## config.mk

```make
export PLATFORM = ihp-sg13g2
export DESIGN_NAME = motor_cmd_sequencer_flat
export DESIGN_NICKNAME = d
export VERILOG_FILES = /design/src/rtl/motor_cmd_if.sv /design/src/rtl/motor_cmd_sequencer.sv /design/src/flat_wrapper.sv
export SDC_FILE = /design/constraint.sdc
export NUM_CORES = 1
export LEC_CHECK = 0
export BUFFER_PORTS_ARGS = -buffer_cell sg13g2_buf_4
export CORE_MARGIN = 18
export CORE_UTILIZATION = 30
export DETAILED_ROUTE_END_ITERATION = 10
export GPL_ROUTABILITY_DRIVEN = 1
export HOLD_SLACK_MARGIN = 0.06
export PLACE_DENSITY = 0.55
export SLEW_MARGIN = 20
export SYNTH_ARGS = -nofsm -noshare
export SYNTH_HDL_FRONTEND = slang
export SYNTH_SLANG_ARGS = --single-unit
```

## constraint.sdc

```tcl
create_clock -name clk -period 1.8 [get_ports clk]
set_clock_uncertainty 0.05 [all_clocks]
set_input_delay 0.18 -clock clk [delete_from_list [all_inputs] [get_ports clk]]
set_output_delay 0.18 -clock clk [all_outputs]
set_load 0.1 [all_outputs]
```

## src/rtl/motor_cmd_if.sv

```systemverilog
// Command handshake between the user-input decoder and the motor command sequencer.
interface motor_cmd_if #(
   parameter int unsigned DUR_W = 8
) ();
   logic             cmd_valid;
   logic             cmd_ready;
   logic [1:0]       cmd_dir;
   logic [1:0]       cmd_torque;
   logic [DUR_W-1:0] cmd_duration;

   modport master (
      output cmd_valid, cmd_dir, cmd_torque, cmd_duration,
      input  cmd_ready
   );

   modport slave (
      input  cmd_valid, cmd_dir, cmd_torque, cmd_duration,
      output cmd_ready
   );
endinterface

```

## src/rtl/motor_cmd_sequencer.sv

```systemverilog
// Runs one drive command at a time: soft-start ramp, timed hold, soft-stop ramp,
// with a level-sensitive emergency stop that overrides everything but reset.
module motor_cmd_sequencer #(
   parameter int unsigned TICK_DIV = 50000,
   parameter int unsigned DUR_W    = 8
) (
   input  logic       clk,
   input  logic       rst_n,
   motor_cmd_if.slave cmd,
   input  logic       estop,
   output logic       enable,
   output logic [1:0] instruction,
   output logic [1:0] torque,
   output logic       busy,
   output logic       done,
   output logic       fault
);
   localparam int unsigned PW = (TICK_DIV > 1) ? $clog2(TICK_DIV) : 1;

   typedef enum logic [2:0] {StIdle, StRampUp, StHold, StRampDown, StFault} state_e;

   state_e           r_state, w_state_nxt;
   logic             r_enable, w_enable_nxt;
   logic [1:0]       r_instr, w_instr_nxt;
   logic [1:0]       r_torque, w_torque_nxt;
   logic [1:0]       r_target, w_target_nxt;
   logic [DUR_W-1:0] r_dur, w_dur_nxt;
   logic [DUR_W-1:0] r_hold, w_hold_nxt;
   logic [PW-1:0]    r_presc, w_presc_nxt;
   logic             r_busy, w_busy_nxt;
   logic             r_done, w_done_nxt;
   logic             r_fault, w_fault_nxt;
   logic             w_tick;
   logic [1:0]       w_torque_inc, w_torque_dec;

   assign cmd.cmd_ready  = (r_state == StIdle) && !estop;
   assign w_tick         = r_busy && (r_presc == PW'(TICK_DIV - 1));
   assign w_torque_inc   = r_torque + 2'd1;
   assign w_torque_dec   = r_torque - 2'd1;

   always_ff @(posedge clk) begin
      if (!rst_n) begin
         r_state  <= StIdle;
         r_enable <= 1'b0;
         r_instr  <= 2'b00;
         r_torque <= 2'b00;
         r_target <= 2'b00;
         r_dur    <= '0;
         r_hold   <= '0;
         r_presc  <= '0;
         r_busy   <= 1'b0;
         r_done   <= 1'b0;
         r_fault  <= 1'b0;
      end else begin
         r_state  <= w_state_nxt;
         r_enable <= w_enable_nxt;
         r_instr  <= w_instr_nxt;
         r_torque <= w_torque_nxt;
         r_target <= w_target_nxt;
         r_dur    <= w_dur_nxt;
         r_hold   <= w_hold_nxt;
         r_presc  <= w_presc_nxt;
         r_busy   <= w_busy_nxt;
         r_done   <= w_done_nxt;
         r_fault  <= w_fault_nxt;
      end
   end

   always_comb begin
      w_state_nxt  = r_state;
      w_enable_nxt = r_enable;
      w_instr_nxt  = r_instr;
      w_torque_nxt = r_torque;
      w_target_nxt = r_target;
      w_dur_nxt    = r_dur;
      w_hold_nxt   = r_hold;
      w_presc_nxt  = r_presc;
      w_done_nxt   = 1'b0;
      w_fault_nxt  = 1'b0;

      if (r_busy) begin
         w_presc_nxt = w_tick ? '0 : r_presc + PW'(1);
      end

      // Emergency stop forces a safe output state; instruction keeps its last value.
      if (estop) begin
         w_state_nxt  = StFault;
         w_enable_nxt = 1'b0;
         w_torque_nxt = 2'b00;
         w_presc_nxt  = '0;
         w_fault_nxt  = 1'b1;
      end else begin
         unique case (r_state)
            StIdle: begin
               if (cmd.cmd_valid) begin
                  w_instr_nxt  = cmd.cmd_dir;
                  w_enable_nxt = 1'b1;
                  w_torque_nxt = 2'b00;
                  w_target_nxt = cmd.cmd_torque;
                  w_dur_nxt    = cmd.cmd_duration;
                  w_presc_nxt  = '0;
                  if (cmd.cmd_torque != 2'b00) begin
                     w_state_nxt = StRampUp;
                  end else begin
                     w_state_nxt = StHold;
                     w_hold_nxt  = cmd.cmd_duration;
                  end
               end
            end
            StRampUp: begin
               if (w_tick) begin
                  w_torque_nxt = w_torque_inc;
                  if (w_torque_inc == r_target) begin
                     w_state_nxt = StHold;
                     w_hold_nxt  = r_dur;
                  end
               end
            end
            StHold: begin
               if (w_tick) begin
                  if (r_hold != '0) begin
                     w_hold_nxt = r_hold - DUR_W'(1);
                  end else if (r_torque != 2'b00) begin
                     w_state_nxt = StRampDown;
                  end else begin
                     w_state_nxt  = StIdle;
                     w_enable_nxt = 1'b0;
                     w_done_nxt   = 1'b1;
                  end
               end
            end
            StRampDown: begin
               if (w_tick) begin
                  w_torque_nxt = w_torque_dec;
                  if (w_torque_dec == 2'b00) begin
                     w_state_nxt  = StIdle;
                     w_enable_nxt = 1'b0;
                     w_done_nxt   = 1'b1;
                  end
               end
            end
            StFault: begin
               w_state_nxt = StIdle;
            end
            default: begin
               w_state_nxt  = StIdle;
               w_enable_nxt = 1'b0;
               w_torque_nxt = 2'b00;
            end
         endcase
      end

      w_busy_nxt = (w_state_nxt == StRampUp) || (w_state_nxt == StHold) ||
                   (w_state_nxt == StRampDown);
   end

   assign enable      = r_enable;
   assign instruction = r_instr;
   assign torque      = r_torque;
   assign busy        = r_busy;
   assign done        = r_done;
   assign fault       = r_fault;
endmodule

```

## src/flat_wrapper.sv

```systemverilog
// flat-port wrapper written by rule: the top's interface ports become plain ports
module motor_cmd_sequencer_flat 
#(
   parameter int unsigned TICK_DIV = 50000,
   parameter int unsigned DUR_W    = 8
)
  (clk, rst_n, estop, enable, instruction, torque, busy, done, fault, cmd_cmd_valid, cmd_cmd_dir, cmd_cmd_torque, cmd_cmd_duration, cmd_cmd_ready);
  motor_cmd_if #(.DUR_W(DUR_W)) cmd_i ();
  input  logic clk;
  input  logic rst_n;
  input  logic estop;
  output logic enable;
  output logic [1:0] instruction;
  output logic [1:0] torque;
  output logic busy;
  output logic done;
  output logic fault;
  input wire logic [$bits(cmd_i.cmd_valid)-1:0] cmd_cmd_valid;
  input wire logic [$bits(cmd_i.cmd_dir)-1:0] cmd_cmd_dir;
  input wire logic [$bits(cmd_i.cmd_torque)-1:0] cmd_cmd_torque;
  input wire logic [$bits(cmd_i.cmd_duration)-1:0] cmd_cmd_duration;
  output wire logic [$bits(cmd_i.cmd_ready)-1:0] cmd_cmd_ready;
  assign cmd_i.cmd_valid = cmd_cmd_valid;
  assign cmd_i.cmd_dir = cmd_cmd_dir;
  assign cmd_i.cmd_torque = cmd_cmd_torque;
  assign cmd_i.cmd_duration = cmd_cmd_duration;
  assign cmd_cmd_ready = cmd_i.cmd_ready;
  motor_cmd_sequencer #(.TICK_DIV(TICK_DIV), .DUR_W(DUR_W)) u_core (.clk(clk), .rst_n(rst_n), .cmd(cmd_i), .estop(estop), .enable(enable), .instruction(instruction), .torque(torque), .busy(busy), .done(done), .fault(fault));
endmodule
```

==> results.cfg, run 1 <==
[logic_synthesis]
syn_area_um2 = 4510
synth_top_area_share = 0.478
yosysTopAreaCell = dfrbpq_1
yosysSeqAreaShare = 0.478
synth_top_cells_by_count = 44 x dfrbpq_1, 29 x nor2_1, 21 x nand2_1
synth-main-ff-cell = dfrbpq_1
yosysMostFrequentCell = dfrbpq_1
syn_avg_cell_area_um2 = 16.6
yosys_register_bits = 44
synth_cell_type_count = 30
syn_inst = 272
synth_warnings = 1
synth.top_cells.by_area = dfrbpq_1 48%, mux2_1 6.0%, nor2_1 4.7%

[setup_path]
cp_data_arrival_time_ns = 1.62
cp_slowest_cell = dfrbpq_1
worstPathRequired_ns = 1.87
crit_type = reg2reg
startpoint_type = flip-flop
cpLargestDelayFamily = simple AND/OR/NAND/NOR gates
crit_cells = 8
path_buf_inv = 2
r2r-end = u_core.r_hold[4]$_SDFFE_PN0P_
cp_cell_sequence = and4_1, and2_2, nand3_1, a221oi_1, buf_2, buf_1, and3_1, or2_1
r2r_slack_ns = 0.24
endpoint = u_core.r_hold[4]$_SDFFE_PN0P_
worstRegToRegCells = 8
critical-path-max-stage-delay_ns = 0.23
end_kind = flip-flop
crit_fanout = 8
startpoint = u_core.busy$_SDFF_PN0_
reg2reg_from = u_core.busy$_SDFF_PN0_

[clock_network]
cts_sinks = 44
root_buffer = buf_4
cts.path.max_buffers = 2
clk_latency_ns = 0.23
cts-buffers-inserted = 9
cts_tree = done
postCtsSetupBuffers = 0
htree_levels = 3
cts.reportedPaths.clkPinSlew_ns = 0.05

[detailed_routing]
wl_metal4_um = 68
route.vias.total = 1972
ant_nets = 0
drc = 0
drt-total-wl_um = 7790
viasPerCell = 5.49
wl_metal3_um = 3570
first_iter_violations = 107
drt-wirelength-per-cell_um = 21.7
metal2_length_um = 4150
drt_pass1_iterations = 4

[floorplanning]
die_w_um = 159
start_util = 0.306
fp.dieArea_um2 = 25200
rows = 32
fp.dieH_um = 159
coreArea_um2 = 14700
io_pins = 25
tap_cells = 0

[pwr]
peakVddDrop_uv = 4730
power_density_nw_per_um2 = 364
finalPower_mw = 1.96
leakagePower_nw = 602

[grt]
antenna_found_initial = 0
track_usage = 0.0440
grt_pass1_vias = 2109
grt_max_degree = 9
gr-total-overflow = 0
grt_pass1_wl_um = 12700

[placed_design]
finalWeightedCongestion = 0.482
io_buffers = 24
dp_hpwl_um = 6230

[layout]
area_delta_synth_final_pct = 19.6
fin_nets = 373
antenna_cells = 0
final_layout_size_suffix_gt1_frac = 0.114
fillers = 966

[worst_hold_path]
min_path_cells = 3
hold_class = in2reg

[timing]
final_hold_viol_count = 0
final.setup.tns_ns = 0
setup_viol_count_final = 0
tightest_slew_ns = 0.222
slew_headroom = 0.911
finalCritPeriodShare = 0.864
rsz0062_at_grt = false
min_period_ns = 1.56
drv_fanout = 0
max_freq_mhz = 643
drv_slew = 0

[run]
drv_cap = 0

[run_status]
status = completed
==> worst min-delay path, stage by stage <==
cell	delay (ns)
buf_4	0.06
mux2_1	0.11
and2_1	0.07
==> cells by family (layout without fill, tap and decap cells) <==
| kind of cell | count (synthesis) | after routing | synth area share |
|---|---|---|---|
| flip-flops | 44 | 44 | 0.478 |
| multiplexers | 15 | 15 | 0.0604 |
| XOR/XNOR | 19 | 19 | 0.0612 |
| AO/OA/AOI/OAI | 43 | 43 | 0.101 |
| other | 1 | 44 | 0.00161 |
| AND/OR/NAND/NOR | 135 | 135 | 0.274 |
| buffers and inverters | 15 | 59 | 0.0245 |
==> how the worst min path moves through the flow <==
| stage | end | from |
|---|---|---|
| after CTS | u_core.r_dur[6]$_SDFFE_PN0P_ | rst_n |
| after global routing | u_core.r_dur[3]$_SDFFE_PN0P_ | cmd_cmd_duration[3] |
| final | u_core.instruction[0]$_SDFFE_PN0P_ | cmd_cmd_dir[0] |
| after global placement | u_core.r_hold[5]$_SDFFE_PN0P_ | u_core.r_hold[5]$_SDFFE_PN0P_ |
| after detailed placement | u_core.r_hold[5]$_SDFFE_PN0P_ | u_core.r_hold[5]$_SDFFE_PN0P_ |
| after floorplan | u_core.r_state[2]$_SDFF_PN0_ | estop |
==> cell type report <==
| class | count | area, µm² | area share |
|---|---|---|---|
| multi-input cells | 212 | 2240 | 0.415 |
| tie cells | 44 | 319 | 0.0592 |
| flip-flops and latches | 44 | 2160 | 0.400 |
| repair buffers | 43 | 508 | 0.0942 |
| clock inverters | 4 | 21.8 | 0.00404 |
| inverters | 3 | 16.3 | 0.00303 |
| clock buffers | 9 | 131 | 0.0242 |
==> routing by layer <==
metal | GRT usage | part of all wire
Metal3 | 0.0738 | 0.46
Metal4 | 0 | 0.0087
Metal2 | 0.106 | 0.53
Metal5 | 0 | 0
==> state kept, by name, indices dropped and copies added (netlist names) <==
signal              count
u_core.busy             1
u_core.done             1
u_core.enable           1
u_core.instruction      2
u_core.r_dur            8
u_core.r_hold           8
u_core.r_presc         16
u_core.r_state          3
u_core.r_target         2
u_core.torque           2
==> per-stage QoR <==
stage	util	instance area [µm²]	hold WS (ns)	instances	worst slack, ns
2_1_floorplan	-	4830	0.217	315	0.0676
3_3_place_gp	0.353	5210	0.273	344	0.264
3_5_place_dp	0.353	5210	0.269	344	0.258
4_1_cts	0.365	5380	0.0631	358	0.225
5_1_grt	0.366	5390	0.132	359	0.0923
6_report	0.366	5390	0.164	359	0.245
==> where the power goes <==
group	internal (mW)	switching, mW
combinational	0.0818	0.103
sequential	1.35	0.0125
clock	0.190	0.224
==> cell usage in the layout (no fill, tap or decap) <==
cell,n
tiehi,44
dfrbpq_1,43
buf_4,33
nor2_1,29
nand2_1,21
and2_1,20
o21ai_1,16
mux2_1,15
buf_1,15
nand2b_1,13
xnor2_1,12
or2_1,11
a21oi_1,10
nor3_1,9
inv_1,7
xor2_1,7
nand3_1,7
a221oi_1,6
a21o_1,6
and3_1,5
a22oi_1,5
or4_1,4
nor2b_1,4
nor4_2,3
nor4_1,2
nand4_1,2
dlygate4sd3_1,2
buf_2,2
nor2b_2,1
and4_1,1
and2_2,1
nand3b_1,1
or3_1,1
dfrbpq_2,1
==> repair_timing <==
| item | CTS | global route |
|---|---|---|
| hold buffers | 1 | 1 |
| gates resized for setup | 0 | 0 |
| hold endpoints to repair | 1 | 5 |
| endpoints found under the setup margin | 0 | 0 |
(Power assumes the default switching activity.)
==> inputs of run 2 (changes only) <==
- MAX_ROUTING_LAYER: not set -> Metal4
==> run 2 against run 1 <==
Sequential power about the same. Final cell count unchanged. Global-route usage is 1.7 points higher. Largest cell class unchanged.
==> results.cfg, run 2 (synthesized netlist as in run 1, its figures left out) <==
[run_status]
status = completed

[timing]
whs_ns = 0.165
min_period_ns = 1.55
finalCritPeriodShare = 0.860
setup_ws_ns = 0.251
drv_slew = 0
rsz0062_at_grt = false
tightest_slew_ns = 0.222
final.setup.tns_ns = 0
setup_viol_count_final = 0
drv_fanout = 0
max_freq_mhz = 646
final_hold_viol_count = 0
slew_headroom = 0.911

[placed_design]
placedInstanceArea_um2 = 5210
finalWeightedCongestion = 0.595
io_buffers = 24
place_ws_ns = 0.258
dp_hpwl_um = 6230

[layout]
largest_reg_flops = 16
top_register = u_core.r_presc
antenna_cells = 0
fin_nets = 373
top_regs = u_core.r_presc: 16 flops, u_core.r_dur: 8 flops, u_core.r_hold: 8 flops
layout_common_cells = 44 x tiehi, 43 x dfrbpq_1, 33 x buf_4, 29 x nor2_1, 21 x nand2_1
design_area_um2 = 5390
area_delta_synth_final_pct = 19.6
final_layout_size_suffix_gt1_frac = 0.114
mostFrequentLayoutCell = tiehi

[pwr]
peakVddDrop_uv = 4710
leakagePower_nw = 602
power_density_nw_per_um2 = 363

[setup_path]
cp_data_arrival_time_ns = 1.61
r2r-end = u_core.r_hold[4]$_SDFFE_PN0P_
end_kind = flip-flop
worstRegToRegCells = 8
crit_type = reg2reg
reg2reg_from = u_core.busy$_SDFF_PN0_
crit_fanout = 8
worstPathRequired_ns = 1.87
endpoint = u_core.r_hold[4]$_SDFFE_PN0P_
startpoint_type = flip-flop
r2r_slack_ns = 0.25
startpoint = u_core.busy$_SDFF_PN0_

[worst_hold_path]
hold_class = in2reg
min_path_cells = 3

[grt]
grt_pass1_wl_um = 12700
grt_max_degree = 9
antenna_found_initial = 0
metal3_usage = 0.0729
track_usage = 0.0612
grt-busiest-layer = Metal2
gr-total-overflow = 0
metal4_usage = 0
grt_pass1_vias = 2122
metal2_usage = 0.107

[detailed_routing]
drt-wirelength-per-cell_um = 21.7
drt_pass1_iterations = 4
viasPerCell = 5.52
drc = 0
first_iter_violations = 103
drt-total-wl_um = 7790
ant_nets = 0
route.vias.total = 1983

[floorplanning]
coreArea_um2 = 14700
tap_cells = 0
die_w_um = 159
start_util = 0.306
rows = 32
fp.dieArea_um2 = 25200
fp.dieH_um = 159
io_pins = 25

[clock_network]
cts_sinks = 44
cts.path.max_buffers = 2
htree_levels = 3
clk_latency_ns = 0.23
cts_tree = done
cts-buffers-inserted = 9
root_buffer = buf_4
cts.reportedPaths.clkPinSlew_ns = 0.04

[run]
drv_cap = 0
[run 2: cell counts in the layout (fill, tap and decap cells not counted)]
No cell type changed its count.
[run 2: report_power, final]
group / internal (mW) / switching, mW / total (mW)
clock network: 0.190 / 0.222 / 0.413
logic: 0.0818 / 0.104 / 0.186
registers: 1.35 / 0.0125 / 1.36
[run 2: routing by layer]
| layer | routed length [µm] | share of wire |
|---|---|---|
| Metal5 | 0 | 0 |
| Metal4 | 95 | 0.012 |
| Metal2 | 4150 | 0.53 |
| Metal3 | 3550 | 0.46 |
[run 2: layout make-up]
class / count / area [µm²]
inverter: 3 / 16.3
sequential: 44 / 2160
clock inverter: 4 / 21.8
tie: 44 / 319
timing repair buffer: 43 / 508
multi-input combinational: 212 / 2240
fill: 966 / 9360
clock buffer: 9 / 131
[run 2: stage by stage]
| step | power (mW) | std cells | utilization |
|---|---|---|---|
| global placement | 1.56 | 344 | 0.353 |
| floorplan | 1.50 | 315 | - |
| detailed placement | 1.56 | 344 | 0.353 |
| finish | 1.96 | 359 | 0.366 |
| global route | 2.04 | 359 | 0.366 |
| CTS | 1.98 | 358 | 0.365 |
[run 2: worst min path at each step]
| stage | startpoint | to |
|---|---|---|
| finish | cmd_cmd_dir[0] | u_core.instruction[0]$_SDFFE_PN0P_ |
| global route | cmd_cmd_duration[3] | u_core.r_dur[3]$_SDFFE_PN0P_ |
| CTS | rst_n | u_core.r_dur[6]$_SDFFE_PN0P_ |
| detailed placement | u_core.r_hold[5]$_SDFFE_PN0P_ | u_core.r_hold[5]$_SDFFE_PN0P_ |
| global placement | u_core.r_hold[5]$_SDFFE_PN0P_ | u_core.r_hold[5]$_SDFFE_PN0P_ |
| floorplan | estop | u_core.r_state[2]$_SDFF_PN0_ |
[run 2: what timing repair did]
| item | 4_1_cts | 5_1_grt |
|---|---|---|
| hold buffers | 1 | 1 |
| setup buffers | 0 | 0 |
| hold endpoints to repair | 1 | 5 |
| gates resized for setup | 0 | 0 |
[run 2: critical path, cell delays in order (launching register included)]
cell and delay (ns):
dfrbpq_1 0.23, and4_1 0.20, and2_2 0.14, nand3_1 0.13
a221oi_1 0.18, buf_2 0.16, buf_1 0.14, and3_1 0.14
or2_1 0.07
==> inputs of run 3 (changes only) <==
- clock period: 1.8 -> 2 ns (I/O delays scaled with it)
==> run 3 against run 2 <==
Fmax fell by 7.6%. Setup slack improved by 0.072 ns. Sequential cell count did not move. Register-to-register slack improved by 0.07 ns. Sequential power fell by 10%. Power fell by 9.9%. Core utilization fell by 0.37 points. Hold slack got worse by 0.050 ns. Combinational power fell by 12%. First-iteration DRC count fell by 41%. Die area did not move. Critical endpoint is now u_core.r_hold[7]$_SDFFE_PN0P_.
==> results.cfg, run 3 (synthesized netlist as in run 1, its figures left out) <==
[clock_network]
postCtsSetupBuffers = 0
cts.reportedPaths.clkPinSlew_ns = 0.05
cts-buffers-inserted = 9
cts.path.max_buffers = 2
cts_sinks = 44
clk_latency_ns = 0.23
root_buffer = buf_4
cts-resized-gates = 0
cts_tree = done
htree_levels = 3
cts_hold_buf = 0

[timing]
min_period_ns = 1.68
setup_viol_count_final = 0
drv_slew = 0
max_freq_mhz = 597
rsz0062_at_grt = false
slew_headroom = 0.859
final.setup.tns_ns = 0
final_hold_viol_count = 0
drv_fanout = 0
finalCritPeriodShare = 0.838
tightest_slew_ns = 0.355

[floorplanning]
tap_cells = 0
io_pins = 25
coreArea_um2 = 14700
fp.dieH_um = 159
start_util = 0.306
die_w_um = 159
rows = 32
fp.dieArea_um2 = 25200

[layout]
fillers = 963
antenna_cells = 0
fin_nets = 368
top_regs = u_core.r_presc: 16 flops, u_core.r_dur: 8 flops, u_core.r_hold: 8 flops
multi_input_area_um2 = 2240
top_register = u_core.r_presc
area_delta_synth_final_pct = 18.4
utilization = 0.362
final-seq-area_um2 = 2160
largest_reg_flops = 16
final_layout_size_suffix_gt1_frac = 0.116
layout_common_cells = 44 x dfrbpq_1, 44 x tiehi, 33 x buf_4, 29 x nor2_1, 21 x nand2_1

[grt]
grt_pass1_vias = 2154
grt_pass1_wl_um = 12800
track_usage = 0.0612
gr-total-overflow = 0
antenna_found_initial = 0
grt_max_degree = 9

[placed_design]
io_buffers = 24
finalWeightedCongestion = 0.595
dp_hpwl_um = 6160

[setup_path]
cp_cell_sequence = and4_1, and2_2, nand3_1, a221oi_1, buf_2, o21ai_1, a21o_1
crit_type = reg2reg
end_kind = flip-flop
cpLargestDelayFamily = compound AO/OA/AOI/OAI gates
path_buf_inv = 1
cp_data_arrival_time_ns = 1.74
startpoint_type = flip-flop
worstPathRequired_ns = 2.06
crit_fanout = 7
r2r_slack_ns = 0.32
critical-path-max-stage-delay_ns = 0.37
cp_slowest_cell = a221oi_1

[detailed_routing]
viasPerCell = 5.63
drt-total-wl_um = 7880
wl_metal4_um = 82
drt_pass1_iterations = 4
ant_nets = 0
route.vias.total = 1993
wl_metal3_um = 3540
metal2_length_um = 4250
drt-wirelength-per-cell_um = 22.2
first_iter_violations = 61
drc = 0

[pwr]
switchingPower_mw = 0.309
power_density_nw_per_um2 = 330
finalPower_mw = 1.76
p_sw_frac = 0.175
p_seq_frac = 0.693
leakagePower_nw = 604
p_clk_frac = 0.214
p_int_mw = 1.45
peakVddDrop_uv = 3400
power_frac_comb = 0.093

[run]
drv_cap = 0

[worst_hold_path]
hold_class = in2reg

[run_status]
status = completed
[run 3: changes by cell type in the layout (fill, tap and decap cells not counted), sizes merged]
cell	previous run	this run
buf	50	47
dlygate4sd3	2	0
[run 3: path summary, 6_finish.rpt]
kind / start / end / depth (start not counted)
min reg2reg: u_core.r_hold[5]$_SDFFE_PN0P_ / u_core.r_hold[5]$_SDFFE_PN0P_ / 2
min: estop / u_core.r_state[2]$_SDFF_PN0_ / 2
max: u_core.busy$_SDFF_PN0_ / u_core.r_hold[7]$_SDFFE_PN0P_ / 7
max reg2reg: u_core.busy$_SDFF_PN0_ / u_core.r_hold[7]$_SDFFE_PN0P_ / 7
[run 3: routing by layer]
metal,vias to the layer above,GRT usage,part of all wire
Metal1,1091,-,-
Metal2,881,0.107,0.54
Metal3,21,0.0729,0.45
Metal4,0,0,0.010
Metal5,-,-,0
[run 3: cell type report]
type                            instances  share of cell area
Multi-Input combinational cell        212               0.419
Sequential cell                        44               0.404
Timing Repair Buffer                   38              0.0853
Tie cell                               44              0.0598
Clock buffer                            9              0.0245
Clock inverter                          4             0.00408
Inverter                                3             0.00306
[run 3: worst reg2reg max path, stage by stage, from the launching register on]
cell      delay, ns
dfrbpq_1       0.24
and4_1         0.20
and2_2         0.14
nand3_1        0.16
a221oi_1       0.37
buf_2          0.20
o21ai_1        0.08
a21o_1         0.12
[run 3: through the flow]
| step | hold slack, ns | instance area (µm²) | setup WS, ns | instances |
|---|---|---|---|---|
| after floorplan | 0.237 | 4820 | 0.160 | 315 |
| after global placement | 0.276 | 5190 | 0.392 | 341 |
| after detailed placement | 0.273 | 5190 | 0.355 | 341 |
| after CTS | 0.107 | 5340 | 0.328 | 354 |
| after global routing | 0.0872 | 5340 | 0.204 | 354 |
| final | 0.115 | 5340 | 0.324 | 354 |
[run 3: power by group through the flow]
| stage | sequential (mW) | combinational (mW) | clock [mW] |
|---|---|---|---|
| global route | 1.22 | 0.182 | 0.427 |
| global placement | 1.24 | 0.164 | 0 |
| CTS | 1.22 | 0.165 | 0.391 |
| detailed placement | 1.24 | 0.164 | 0 |
| floorplan | 1.25 | 0.101 | 0 |
| finish | 1.22 | 0.164 | 0.377 |
